===== config.mk =====
export PLATFORM = asap7
export DESIGN_NAME = dp_load_sequencer
export DESIGN_NICKNAME = d
export VERILOG_FILES = /design/src/rtl/dp_pkg.sv /design/src/rtl/dp_beat_counter.sv /design/src/rtl/dp_load_sequencer.sv
export SDC_FILE = /design/constraint.sdc
export NUM_CORES = 1
export LEC_CHECK = 0
export BUFFER_PORTS_ARGS = -buffer_cell BUFx3_ASAP7_75t_R
export CORE_ASPECT_RATIO = 0.5
export CORE_MARGIN = 0.75
export CORE_UTILIZATION = 45
export CORNER = WC
export DETAILED_ROUTE_END_ITERATION = 10
export PLACE_DENSITY = 0.82
export SLEW_MARGIN = 40
export SYNTH_ARGS = -nofsm -noshare
export SYNTH_HDL_FRONTEND = slang
export SYNTH_SLANG_ARGS = --single-unit

===== constraint.sdc =====
# times in ps, capacitances in fF
create_clock -name clk -period 1305 [get_ports clk]
set_input_delay 391.5 -clock clk [delete_from_list [all_inputs] [get_ports clk]]
set_output_delay 391.5 -clock clk [all_outputs]
set_load 1 [all_outputs]

===== src/rtl/dp_pkg.sv =====
// dp_pkg: shared types and constants for the dotProduct load/compute front end.
`default_nettype none

package dp_pkg;

  typedef enum logic [2:0] {
    IDLE    = 3'd0,
    LOAD    = 3'd1,
    CLEAR   = 3'd2,
    COMPUTE = 3'd3,
    WAIT    = 3'd4
  } state_t;

  localparam int unsigned DP_ADDR_WIDTH     = 4;
  localparam int unsigned DP_RAM_DEPTH      = 1 << DP_ADDR_WIDTH;
  localparam int unsigned DP_PARA_DEG       = 1;
  localparam int unsigned DP_DATA_WIDTH_IN  = 8;
  localparam int unsigned DP_DATA_WIDTH_OUT = 16;

  function automatic int unsigned calc_beats(input int unsigned depth, input int unsigned para);
    return depth / para;
  endfunction

  // LSB of SRAM k inside a packed bus of per-SRAM slices
  function automatic int unsigned slice_lsb(input int unsigned k, input int unsigned para,
                                            input int unsigned width);
    return k * para * width;
  endfunction

endpackage

`default_nettype wire


===== src/rtl/dp_beat_counter.sv =====
// dp_beat_counter: loadable up/down counter with a terminal-count compare flag.
`default_nettype none

module dp_beat_counter #(
  parameter int W = 5
) (
  input  logic         clk,
  input  logic         reset_n,
  input  logic         load,
  input  logic [W-1:0] load_val,
  input  logic         en,
  input  logic         up,
  input  logic [W-1:0] term,
  output logic [W-1:0] count,
  output logic         tc
);

  always_ff @(posedge clk or negedge reset_n) begin
    if (!reset_n) begin
      count <= '0;
    end else if (load) begin
      count <= load_val;
    end else if (en) begin
      count <= up ? count + 1'b1 : count - 1'b1;
    end
  end

  assign tc = (count == term);

endmodule

`default_nettype wire


===== src/rtl/dp_load_sequencer.sv =====
// dp_load_sequencer: streams operand/old-output beats into the dotProduct SRAMs,
// then sequences PE clear, the Computing window and result capture.
`default_nettype none

module dp_load_sequencer
  import dp_pkg::*;
#(
  parameter int Addr_Width     = 4,
  parameter int Ram_Depth      = 1 << Addr_Width,
  parameter int Nums_SRAM_In   = 2,
  parameter int Nums_SRAM_Out  = 1,
  parameter int Para_Deg       = 1,
  parameter int Data_Width_In  = 8,
  parameter int Data_Width_Out = 16,
  parameter int Comp_Latency   = 2
) (
  input  logic                                          clk,
  input  logic                                          reset_n,
  input  logic                                          start,
  input  logic                                          use_old_output,
  input  logic                                          in_valid,
  output logic                                          in_ready,
  input  logic [Nums_SRAM_In*Para_Deg*Data_Width_In-1:0]   in_data,
  input  logic [Nums_SRAM_Out*Para_Deg*Data_Width_Out-1:0] old_data,
  output logic                                          load_from_file,
  output logic [Nums_SRAM_In*Para_Deg*Data_Width_In-1:0]   input_data_from_file,
  output logic [Nums_SRAM_Out*Para_Deg*Data_Width_Out-1:0] output_data_from_file,
  output logic [Addr_Width-1:0]                         wr_addr,
  output logic                                          Comp_reset,
  output logic                                          PE_reset,
  output logic                                          load_old_output,
  output logic                                          Computing,
  input  logic [Para_Deg*Data_Width_Out*2-1:0]          result,
  output logic [Para_Deg*Data_Width_Out*2-1:0]          result_out,
  output logic                                          done,
  output logic                                          busy
);

  localparam int              CW      = Addr_Width + 1;
  localparam int              BEATS   = int'(calc_beats(Ram_Depth, Para_Deg));
  localparam logic [CW-1:0]   BEATS_C = CW'(BEATS);
  localparam logic [CW-1:0]   LAST_C  = CW'(BEATS - 1);
  localparam logic [CW-1:0]   LAT_C   = CW'(Comp_Latency);
  localparam logic [CW-1:0]   ONE_C   = CW'(1);
  localparam logic [CW-1:0]   TWO_C   = CW'(2);

  if (Ram_Depth % Para_Deg != 0) begin : g_depth_check
    $error("dp_load_sequencer: Ram_Depth must be a multiple of Para_Deg");
  end
  if (Comp_Latency < 1 || Comp_Latency >= (1 << CW)) begin : g_lat_check
    $error("dp_load_sequencer: Comp_Latency out of range");
  end

  state_t          state;
  logic            old_flag;
  logic            hs;
  logic [CW-1:0]   load_count;
  logic            load_tc;
  logic [CW-1:0]   comp_count;
  logic            comp_tc;
  logic            comp_load;
  logic [CW-1:0]   comp_load_val;
  logic [Addr_Width-1:0] next_addr;

  assign hs            = in_valid && in_ready && (state == LOAD);
  assign next_addr     = Addr_Width'(int'(load_count) * Para_Deg);
  // The compute counter is reused for the WAIT phase once COMPUTE ends
  assign comp_load     = (state == CLEAR) || ((state == COMPUTE) && comp_tc);
  assign comp_load_val = (state == CLEAR) ? BEATS_C : LAT_C;

  dp_beat_counter #(.W(CW)) u_load_cnt (
    .clk      (clk),
    .reset_n  (reset_n),
    .load     ((state == IDLE) && start),
    .load_val ('0),
    .en       (hs),
    .up       (1'b1),
    .term     (LAST_C),
    .count    (load_count),
    .tc       (load_tc)
  );

  dp_beat_counter #(.W(CW)) u_comp_cnt (
    .clk      (clk),
    .reset_n  (reset_n),
    .load     (comp_load),
    .load_val (comp_load_val),
    .en       ((state == COMPUTE) || (state == WAIT)),
    .up       (1'b0),
    .term     (ONE_C),
    .count    (comp_count),
    .tc       (comp_tc)
  );

  always_ff @(posedge clk or negedge reset_n) begin
    if (!reset_n) begin
      state                 <= IDLE;
      old_flag              <= 1'b0;
      in_ready              <= 1'b0;
      load_from_file        <= 1'b0;
      input_data_from_file  <= '0;
      output_data_from_file <= '0;
      wr_addr               <= '0;
      Comp_reset            <= 1'b0;
      PE_reset              <= 1'b0;
      load_old_output       <= 1'b0;
      Computing             <= 1'b0;
      result_out            <= '0;
      done                  <= 1'b0;
      busy                  <= 1'b0;
    end else begin
      load_from_file <= 1'b0;
      Comp_reset     <= 1'b0;
      PE_reset       <= 1'b0;
      done           <= 1'b0;
      case (state)
        IDLE: begin
          if (start) begin
            old_flag <= use_old_output;
            in_ready <= 1'b1;
            busy     <= 1'b1;
            state    <= LOAD;
          end
        end
        LOAD: begin
          if (hs) begin
            load_from_file        <= 1'b1;
            input_data_from_file  <= in_data;
            output_data_from_file <= old_data;
            wr_addr               <= next_addr;
            if (load_tc) begin
              in_ready   <= 1'b0;
              Comp_reset <= 1'b1;
              PE_reset   <= 1'b1;
              state      <= CLEAR;
            end
          end
        end
        CLEAR: begin
          Computing       <= 1'b1;
          load_old_output <= old_flag;
          state           <= COMPUTE;
        end
        COMPUTE: begin
          if (comp_tc) begin
            Computing       <= 1'b0;
            load_old_output <= 1'b0;
            state           <= WAIT;
            if (Comp_Latency == 1) begin
              result_out <= result;
              done       <= 1'b1;
            end
          end
        end
        WAIT: begin
          // done is shown during the final WAIT cycle, so capture one cycle early
          if (comp_tc) begin
            busy  <= 1'b0;
            state <= IDLE;
          end else if (comp_count == TWO_C) begin
            result_out <= result;
            done       <= 1'b1;
          end
        end
        default: state <= IDLE;
      endcase
    end
  end

endmodule

`default_nettype wire

==> impl_metrics.toml, run 1 <==
[outcome]
outcome = "finished, final reports clean"

[layout]
stdcell_count = 687
drive_above_1_share_pct = 36.25
final_cell_mix = "BUFx3, DFFASRHQNx1, TIEHIx1, INVx1, AO21x1"
final_nets = 693
layout_commonest_cell = "BUFx3"
area_growth_pct = 35.63
antenna_cells = 0

[drt]
vias = 4025
dr_wl_m3_um = 554
wl_m4_um = 106
drt_iter0_markers = 129
drc = 0
wl_per_cell_um = 1.594
dr.max_layer_used = "M5"
vias_per_cell = 5.859
drt.antenna.violating_nets = 0
wl_m2_um = 356
wirelength_um = 1095
first_pass_iters = 3

[grt]
grt_usage_pct = 8.365
grt_max_degree = 66
grt_remaining_overflow = 0
grt_pass1_wl_um = 1784
grt_pass1_vias = 4026

[sta]
timing.final.hold_violations = 0
final_max_slew_viol_count = 0
period_minus_slack_ps = 693.3
slew_headroom_pct = 49.22
worst_slew_pin_slew_ps = 162.5
finalSetupViolations = 0
skew_ps = 6.327
fin_crit_sh_pct = 53.13
whs_ps = 82.50
rsz0062_at_grt = "no"
tns_ps = 0
max_freq_mhz = 1442

[worst_setup_path]
critPathLaunch = "in_valid"
critPathCaptureType = "flip-flop"
crit_required_ps = 1370
cp-start-kind = "input pin"
crit_type = "in2reg"
reg2reg_depth = 5
reg2reg_from = "state[0]$_DFFE_PN0P_"
worstPathArrival_ps = 758
cp_max_fo = 41

[power]
pwr-share-seq_pct = 40.8
switching_share_pct = 33.25
p_leak_uw = 0.9103
p_int_uw = 146.6
p_total_uw = 221.0
peakVddDrop_v = 0.0009189
p_sw_uw = 73.48
p_per_area_nw_per_um2 = 2858
combPwrFrac_pct = 41.9
clkPwrFrac_pct = 17.3

[die]
dieArea_um2 = 164.7
die_h_um = 9.459
core_um2 = 124.3
fp.dieW_um = 17.42
rows = 29
num_io_pins = 145
start_util_pct = 45.86

[clock_network]
clk_pin_slew_ps = 40
clock-root-buffer = "BUFx4"
cts.sinks = 89
htree_num_levels = 3
cts_tree = "done"
clk_path_buf_depth = 2
clock_latency_ps = 94
cts_resized = 0
numCtsBuffers = 9
cts_setup_buffers = 0
hold_buffers = 0

[run]
drv_cap = 0

[synth]
postSynthAreaPerCell_um2 = 0.1458
synthesis.area_um2 = 57.01
yosys_warnings = 1
netlist-cell-type-count = 24
syn_inst = 391
ys_ff_latch = 89
seq_area_frac_synth_pct = 59.18

[placed_design]
dpl.cell_count = 667
port_buffers = 144
hpwlAfterDp_um = 820.6
gp_congestion = 0.5504

[min_path]
hold_path.startpoint = "old_flag$_DFFE_PN0P_"
hold_path.class = "reg2reg"
holdPathStages = 1
-- path summary, 6_finish.rpt --
| check | endpoint | slack, ps |
|---|---|---|
| setup / recovery | u_load_cnt.count[0]$_DFFE_PN0P_ | 612 |
| hold / removal | load_old_output$_DFFE_PN0P_ | 82 |
| setup reg to reg | u_load_cnt.count[0]$_DFFE_PN0P_ | 783 |
| hold reg to reg | load_old_output$_DFFE_PN0P_ | 82 |
| max in group asynchronous | result_out[14]$_DFFE_PN0P_ | 816 |
| min in group asynchronous | result_out[8]$_DFFE_PN0P_ | 287 |
-- cells by family (layout without fill, tap and decap cells) --
group,count (synthesis),in the layout,share of synthesized area [%]
buffers and inverters,105,255,9.233
other,1,89,0.07673
xor gates and xnor gates,2,2,0.5627
AOI/OAI and AO/OA,93,93,15.32
DFF,89,89,59.18
and+or+nand+nor,101,101,15.63
-- synth_stat cells --
| master | count | area share [%] |
|---|---|---|
| OR3x1 | 3 | 0.46 |
| AND2x2 | 37 | 5.7 |
| OR4x1 | 3 | 0.54 |
| TIEHIx1 | 1 | 0.077 |
| AO21x1 | 67 | 10 |
| INVx2 | 1 | 0.10 |
| BUFx2 | 12 | 1.5 |
| BUFx3 | 7 | 1.1 |
| INVx1 | 85 | 6.5 |
| XOR2x2 | 1 | 0.28 |
| DFFASRHQNx1 | 89 | 59 |
| AND3x1 | 8 | 1.2 |
| NOR2x1 | 36 | 5.5 |
| AND3x2 | 1 | 0.18 |
| OAI22x1 | 1 | 0.26 |
| AO32x1 | 1 | 0.20 |
| OR2x2 | 3 | 0.46 |
| OA21x2 | 13 | 2.3 |
| OAI21x1 | 5 | 1.0 |
| AOI21x1 | 4 | 0.82 |
| AND4x1 | 1 | 0.18 |
| NAND2x1 | 9 | 1.4 |
| OA211x2 | 2 | 0.41 |
| XNOR2x2 | 1 | 0.28 |
-- routing by layer --
layer | global-route usage, % | vias up
M7 | 0 | -
M6 | 0 | 0
M5 | 3.476 | 0
M4 | 3.629 | 114
M3 | 17.67 | 253
M2 | 16.24 | 2093
M1 | - | 1565
-- cell type report --
class | count | area (µm²)
fill | 663 | 46.99
inverter | 86 | 3.791
timing repair buffer | 153 | 14.48
tie | 89 | 3.893
clock buffer | 11 | 1.327
sequential | 89 | 33.74
multi-input combinational | 196 | 17.96
tap | 58 | 1.691
clock inverter | 5 | 0.4374
-- metrics by stage --
step / util [%] / setup slack (ps) / instance area [µm²]
finish: 62.20 / 611.7 / 77.32
detailed placement: 59.75 / 510.4 / 74.27
global route: 62.20 / 600.2 / 77.32
floorplan: - / 608.0 / 60.86
CTS: 61.17 / 611.8 / 76.03
global placement: 59.48 / 434.4 / 73.94
-- power groups by stage --
stage	registers, µW	clock network (µW)	logic, µW
global route	91.4	40.6	98.2
CTS	90.3	38.7	92.7
global placement	91.6	0	90.9
floorplan	89.7	0	62.5
detailed placement	92.0	0	92.3
finish	90.2	38.1	92.7
-- state kept, by name, summed over array words and instances (netlist names) --
| register | count |
|---|---|
| load_old_output | 1 |
| output_data_from_file | 16 |
| busy | 1 |
| done | 1 |
| wr_addr | 4 |
| u_comp_cnt.count | 5 |
| old_flag | 1 |
| input_data_from_file | 16 |
| u_load_cnt.count | 5 |
| result_out | 32 |
| in_ready | 1 |
| state | 3 |
| PE_reset | 1 |
| load_from_file | 1 |
| Computing | 1 |
-- worst max-delay path: stages --
cell and delay (ps):
BUFx3 19, NAND2x1 11, OR4x1 59, BUFx3 74, INVx3 98, AND2x2 63, OA21x2 33
Power figures use the tool's default switching activity.
==> run 2, diff against run 1 <==
Clock period 1305 ps to 696 ps, I/O delays scaled along.
==> run 2 against run 1 <==
Effect of this change: first-iteration DRC count fell by 43%; via count rose by 1.8%; clock skew rose by 0.30 ps; non-clock buffer count did not move; clock power rose by 97%; final cell count did not move; wire length fell by 0.55%; sequential share of layout area did not move; critical endpoint is now result_out[12]$_DFFE_PN0P_; largest cell class unchanged.
==> impl_metrics.toml, run 2 (synthesis results as in run 1) <==
[clock_network]
numCtsBuffers = 9
hold_buffers = 0
cts_setup_buffers = 0
cts_resized = 0
clk_path_buf_depth = 2
clk_pin_slew_ps = 41
htree_num_levels = 3
clock-root-buffer = "BUFx4"
clock_latency_ps = 94
cts.sinks = 89
cts_tree = "done"

[die]
core_um2 = 124.3
fp.dieW_um = 17.42
start_util_pct = 45.86
die_h_um = 9.459
num_io_pins = 145
rows = 29
dieArea_um2 = 164.7

[grt]
grt_pass1_wl_um = 1747
grt_remaining_overflow = 0
grt_pass1_vias = 3945
grt_max_degree = 66
grt_usage_pct = 8.233

[drt]
drt_iter0_markers = 74
wirelength_um = 1089
drc = 0
first_pass_iters = 4
vias = 4096
wl_per_cell_um = 1.585
vias_per_cell = 5.962
drt.antenna.violating_nets = 0

[outcome]
outcome = "finished, final reports clean"

[sta]
skew_ps = 6.630
slew_headroom_pct = 56.34
final_max_slew_viol_count = 0
timing.final.hold_violations = 0
finalSetupViolations = 0
tns_ps = 0
rsz0062_at_grt = "no"
max_freq_mhz = 2025
worst_slew_pin_slew_ps = 139.7
fin_crit_sh_pct = 70.94
period_minus_slack_ps = 493.8

[worst_setup_path]
cp-start-kind = "flip-flop"
cp_max_fo = 30
crit_path_top_delay_cell = "DFFASRHQNx1"
worstPathArrival_ps = 561
critPathCaptureType = "flip-flop"
crit_type = "reg2reg"
r2r-end = "result_out[12]$_DFFE_PN0P_"
crit_path_max_incr_delay_ps = 145
crit_required_ps = 763
crit_chain = "NAND2x1, NOR2x1, AND4x1, BUFx5, BUFx16f, BUFx16f, NOR2x1, AO21x1"
reg2reg_depth = 8
reg2reg_slack_ps = 202
reg2reg_from = "state[0]$_DFFE_PN0P_"

[layout]
area_growth_pct = 35.63
layout_commonest_cell = "BUFx3"
fin_util_pct = 62.20
final_nets = 693
antenna_cells = 0
top_register = "result_out"
top_regs = "result_out x32, input_data_from_file x16, output_data_from_file x16"
drive_above_1_share_pct = 36.25
largest_register_ffs = 32
final_cell_mix = "BUFx3, DFFASRHQNx1, TIEHIx1, INVx1, AO21x1"

[placed_design]
hpwlAfterDp_um = 813.7
gp_congestion = 0.5548
port_buffers = 144

[min_path]
min_to = "Computing$_DFFE_PN0P_"
hold_path.class = "reg2reg"
hold_path.startpoint = "Computing$_DFFE_PN0P_"
holdPathStages = 1

[run]
drv_cap = 0

[power]
peakVddDrop_v = 0.001903
p_leak_uw = 0.9105
p_per_area_nw_per_um2 = 5397
## run 2: where the power goes
part           switching, µW  leakage (µW)  total (µW)  internal (µW)
sequential              20.0         0.191         169            149
combinational           76.6         0.687         174           96.2
clock                   41.5        0.0328        75.0           33.5
total                    138         0.910         417            278
## run 2: layout make-up
cell class                      instances  area, µm²
Tap cell                               58      1.691
Clock inverter                          4     0.4082
Clock buffer                           12      1.473
Fill cell                             666      46.99
Timing Repair Buffer                  153      14.38
Inverter                               86      3.776
Tie cell                               89      3.893
Multi-Input combinational cell        196      17.96
Sequential cell                        89      33.74
## run 2: per-layer routing
layer	wire [µm]	track usage (%)	up-vias
M3	541	16.93	244
M5	93	4.125	0
M2	358	16.28	2160
M4	96	3.176	127
M7	0	0	-
M6	0	0	0
M1	-	-	1565
## run 2: how the worst max path moves through the flow
stage | slack [ps] | start | to | cells after the start
2_1_floorplan | 182 | in_valid | u_load_cnt.count[3]$_DFFE_PN0P_ | 6
3_3_place_gp | 141 | in_valid | output_data_from_file[12]$_DFFE_PN0P_ | 7
3_5_place_dp | 137 | in_valid | output_data_from_file[10]$_DFFE_PN0P_ | 7
4_1_cts | 223 | state[0]$_DFFE_PN0P_ | result_out[26]$_DFFE_PN0P_ | 6
5_1_grt | 176 | state[0]$_DFFE_PN0P_ | result_out[19]$_DFFE_PN0P_ | 8
6_report | 202 | state[0]$_DFFE_PN0P_ | result_out[12]$_DFFE_PN0P_ | 8
## run 2: worst max-delay path: cells and delay by family (launching register included)
kind,cells,cell delay (ps)
DFF,1,145
AOI/OAI and AO/OA,1,26
buffers and inverters,3,130
and+or+nand+nor,4,153
## run 2: stage by stage
step           worst slack [ps]  area, µm²  std cells  hold WS, ps  power [µW]
2_1_floorplan             181.7      60.86        479        79.90       284.9
3_3_place_gp              141.3      74.20        667        83.25       342.2
3_5_place_dp              137.2      74.21        667        83.68       345.0
4_1_cts                   223.0      76.09        683        83.32       419.0
5_1_grt                   176.4      77.32        687        86.32       434.5
6_report                  202.2      77.32        687        82.90       417.3
==> run 3, diff against run 2 <==
Clock period 696 ps to 503 ps, I/O delays scaled along.
==> run 3 against run 2 <==
Effect of this change: hold slack got worse by 13 ps; critical path depth down 3; final cell count unchanged; wire length fell by 0.55%; total power grew 38%; first-iteration DRC count up 19%; largest cell class unchanged; sequential power rose by 38%; clock power increased by 32%; flip-flop and latch count unchanged.
==> impl_metrics.toml, run 3 (synthesis results as in run 1) <==
[sta]
slew_headroom_pct = 48.63
final_max_slew_viol_count = 0
skew_ps = 6.920
setup_ws_ps = 64.25
period_minus_slack_ps = 438.7
finalSetupViolations = 0
max_freq_mhz = 2279
fin_crit_sh_pct = 87.23
rsz0062_at_grt = "no"
tns_ps = 0
worst_slew_pin_slew_ps = 164.4
timing.final.hold_violations = 0

[placed_design]
place_ws_ps = 23.32
hpwlAfterDp_um = 826.9
gp_congestion = 0.5710
port_buffers = 144

[clock_network]
cts_tree = "done"
hold_buffers = 0
clock-root-buffer = "BUFx4"
numCtsBuffers = 9
clk_path_buf_depth = 2
clock_latency_ps = 94
clk_pin_slew_ps = 37
cts_resized = 0
cts.sinks = 89
htree_num_levels = 3
cts_setup_buffers = 0

[outcome]
outcome = "finished, final reports clean"

[run]
drv_cap = 0

[worst_setup_path]
crit_chain = "INVx1, OR4x1, BUFx2, OR2x2, OA21x2"
crit_path_max_incr_delay_ps = 109
crit_required_ps = 569
cp-start-kind = "flip-flop"
cp_max_fo = 31
crit_path_top_delay_cell = "DFFASRHQNx1"
critPathCaptureType = "flip-flop"
worstPathArrival_ps = 505
crit_type = "reg2reg"

[layout]
largest_register_ffs = 32
final_nets = 694
drive_above_1_share_pct = 36.25
layout_commonest_cell = "BUFx3"
antenna_cells = 0
top_register = "result_out"
top_regs = "result_out x32, input_data_from_file x16, output_data_from_file x16"
final_cell_mix = "BUFx3, DFFASRHQNx1, TIEHIx1, INVx1, AO21x1"
area_growth_pct = 34.09

[min_path]
hold_path.class = "in2async"

[drt]
wirelength_um = 1083
drc = 0
wl_per_cell_um = 1.576
vias = 4036
first_pass_iters = 4
vias_per_cell = 5.875
drt.antenna.violating_nets = 0
drt_iter0_markers = 88

[grt]
grt_max_degree = 45
busiest_layer = "M2"
m2_usage_pct = 17.02
grt_remaining_overflow = 0
grt_pass1_wl_um = 1757
grt_util_m3_pct = 16.78
use_m4_pct = 3.247
grt_usage_pct = 8.259
grt_pass1_vias = 3993

[die]
core_um2 = 124.3
fp.dieW_um = 17.42
start_util_pct = 45.86
die_h_um = 9.459
rows = 29
num_io_pins = 145
dieArea_um2 = 164.7

[power]
peakVddDrop_v = 0.002826
p_per_area_nw_per_um2 = 7511
p_leak_uw = 0.8733
[run 3: cell count changes in the layout (fill, tap and decap cells not counted), sizes merged]
cell / delta
BUF: +3
INV: -3
[run 3: stage by stage]
stage | area, µm² | hold WS (ps) | utilization [%] | cells | total power (µW)
3_3_place_gp | 74.71 | 83.08 | 60.10 | 672 | 476.5
6_report | 76.44 | 69.56 | 61.49 | 687 | 574.1
5_1_grt | 76.44 | 70.97 | 61.49 | 687 | 597.2
3_5_place_dp | 74.71 | 83.92 | 60.10 | 672 | 480.2
4_1_cts | 76.44 | 77.74 | 61.49 | 687 | 577.7
2_1_floorplan | 60.86 | 79.90 | - | 479 | 394.0
[run 3: cell type report]
class | instances | area, µm²
Clock buffer | 14 | 1.648
Tie cell | 89 | 3.893
Multi-Input combinational cell | 196 | 17.96
Fill cell | 696 | 47.87
Clock inverter | 1 | 0.08748
Sequential cell | 89 | 33.74
Inverter | 86 | 3.776
Tap cell | 58 | 1.691
Timing Repair Buffer | 154 | 13.65
[run 3: power breakdown]
group | internal [µW] | total [µW] | switching (µW) | leakage [µW]
Clock | 47.2 | 98.8 | 51.5 | 0.0299
Sequential | 206 | 233 | 26.7 | 0.191
Combinational | 135 | 243 | 107 | 0.652
Total | 388 | 574 | 186 | 0.873
[run 3: final timing paths]
kind | end | slack, ps | cells past startpoint | start
setup reg to reg | input_data_from_file[13]$_DFFE_PN0P_ | 64 | 5 | state[1]$_DFFE_PN0P_
min in group clk | result_out[22]$_DFFE_PN0P_ | 79 | 2 | result[22]
setup / recovery | input_data_from_file[13]$_DFFE_PN0P_ | 64 | 5 | state[1]$_DFFE_PN0P_
hold reg to reg | wr_addr[0]$_DFFE_PN0P_ | 83 | 1 | wr_addr[0]$_DFFE_PN0P_
max in group asynchronous | input_data_from_file[8]$_DFFE_PN0P_ | 285 | 2 | reset_n
hold / removal | result_out[8]$_DFFE_PN0P_ | 70 | 1 | reset_n
[run 3: worst max-delay path, delay by kind of cell (launching register included)]
kind                   cells  cell delay (ps)
buffers and inverters      2              148
AND/OR/NAND/NOR            2              120
flip-flops                 1              109
AO/OA/AOI/OAI              1               32
[run 3: metal layers]
| layer | wire, µm | up-vias | share of wire, % |
|---|---|---|---|
| M7 | 0 | - | 0 |
| M2 | 376 | 2117 | 35 |
| M6 | 0 | 0 | 0 |
| M4 | 88 | 119 | 8.1 |
| M1 | - | 1566 | - |
| M5 | 91 | 0 | 8.4 |
| M3 | 526 | 234 | 49 |
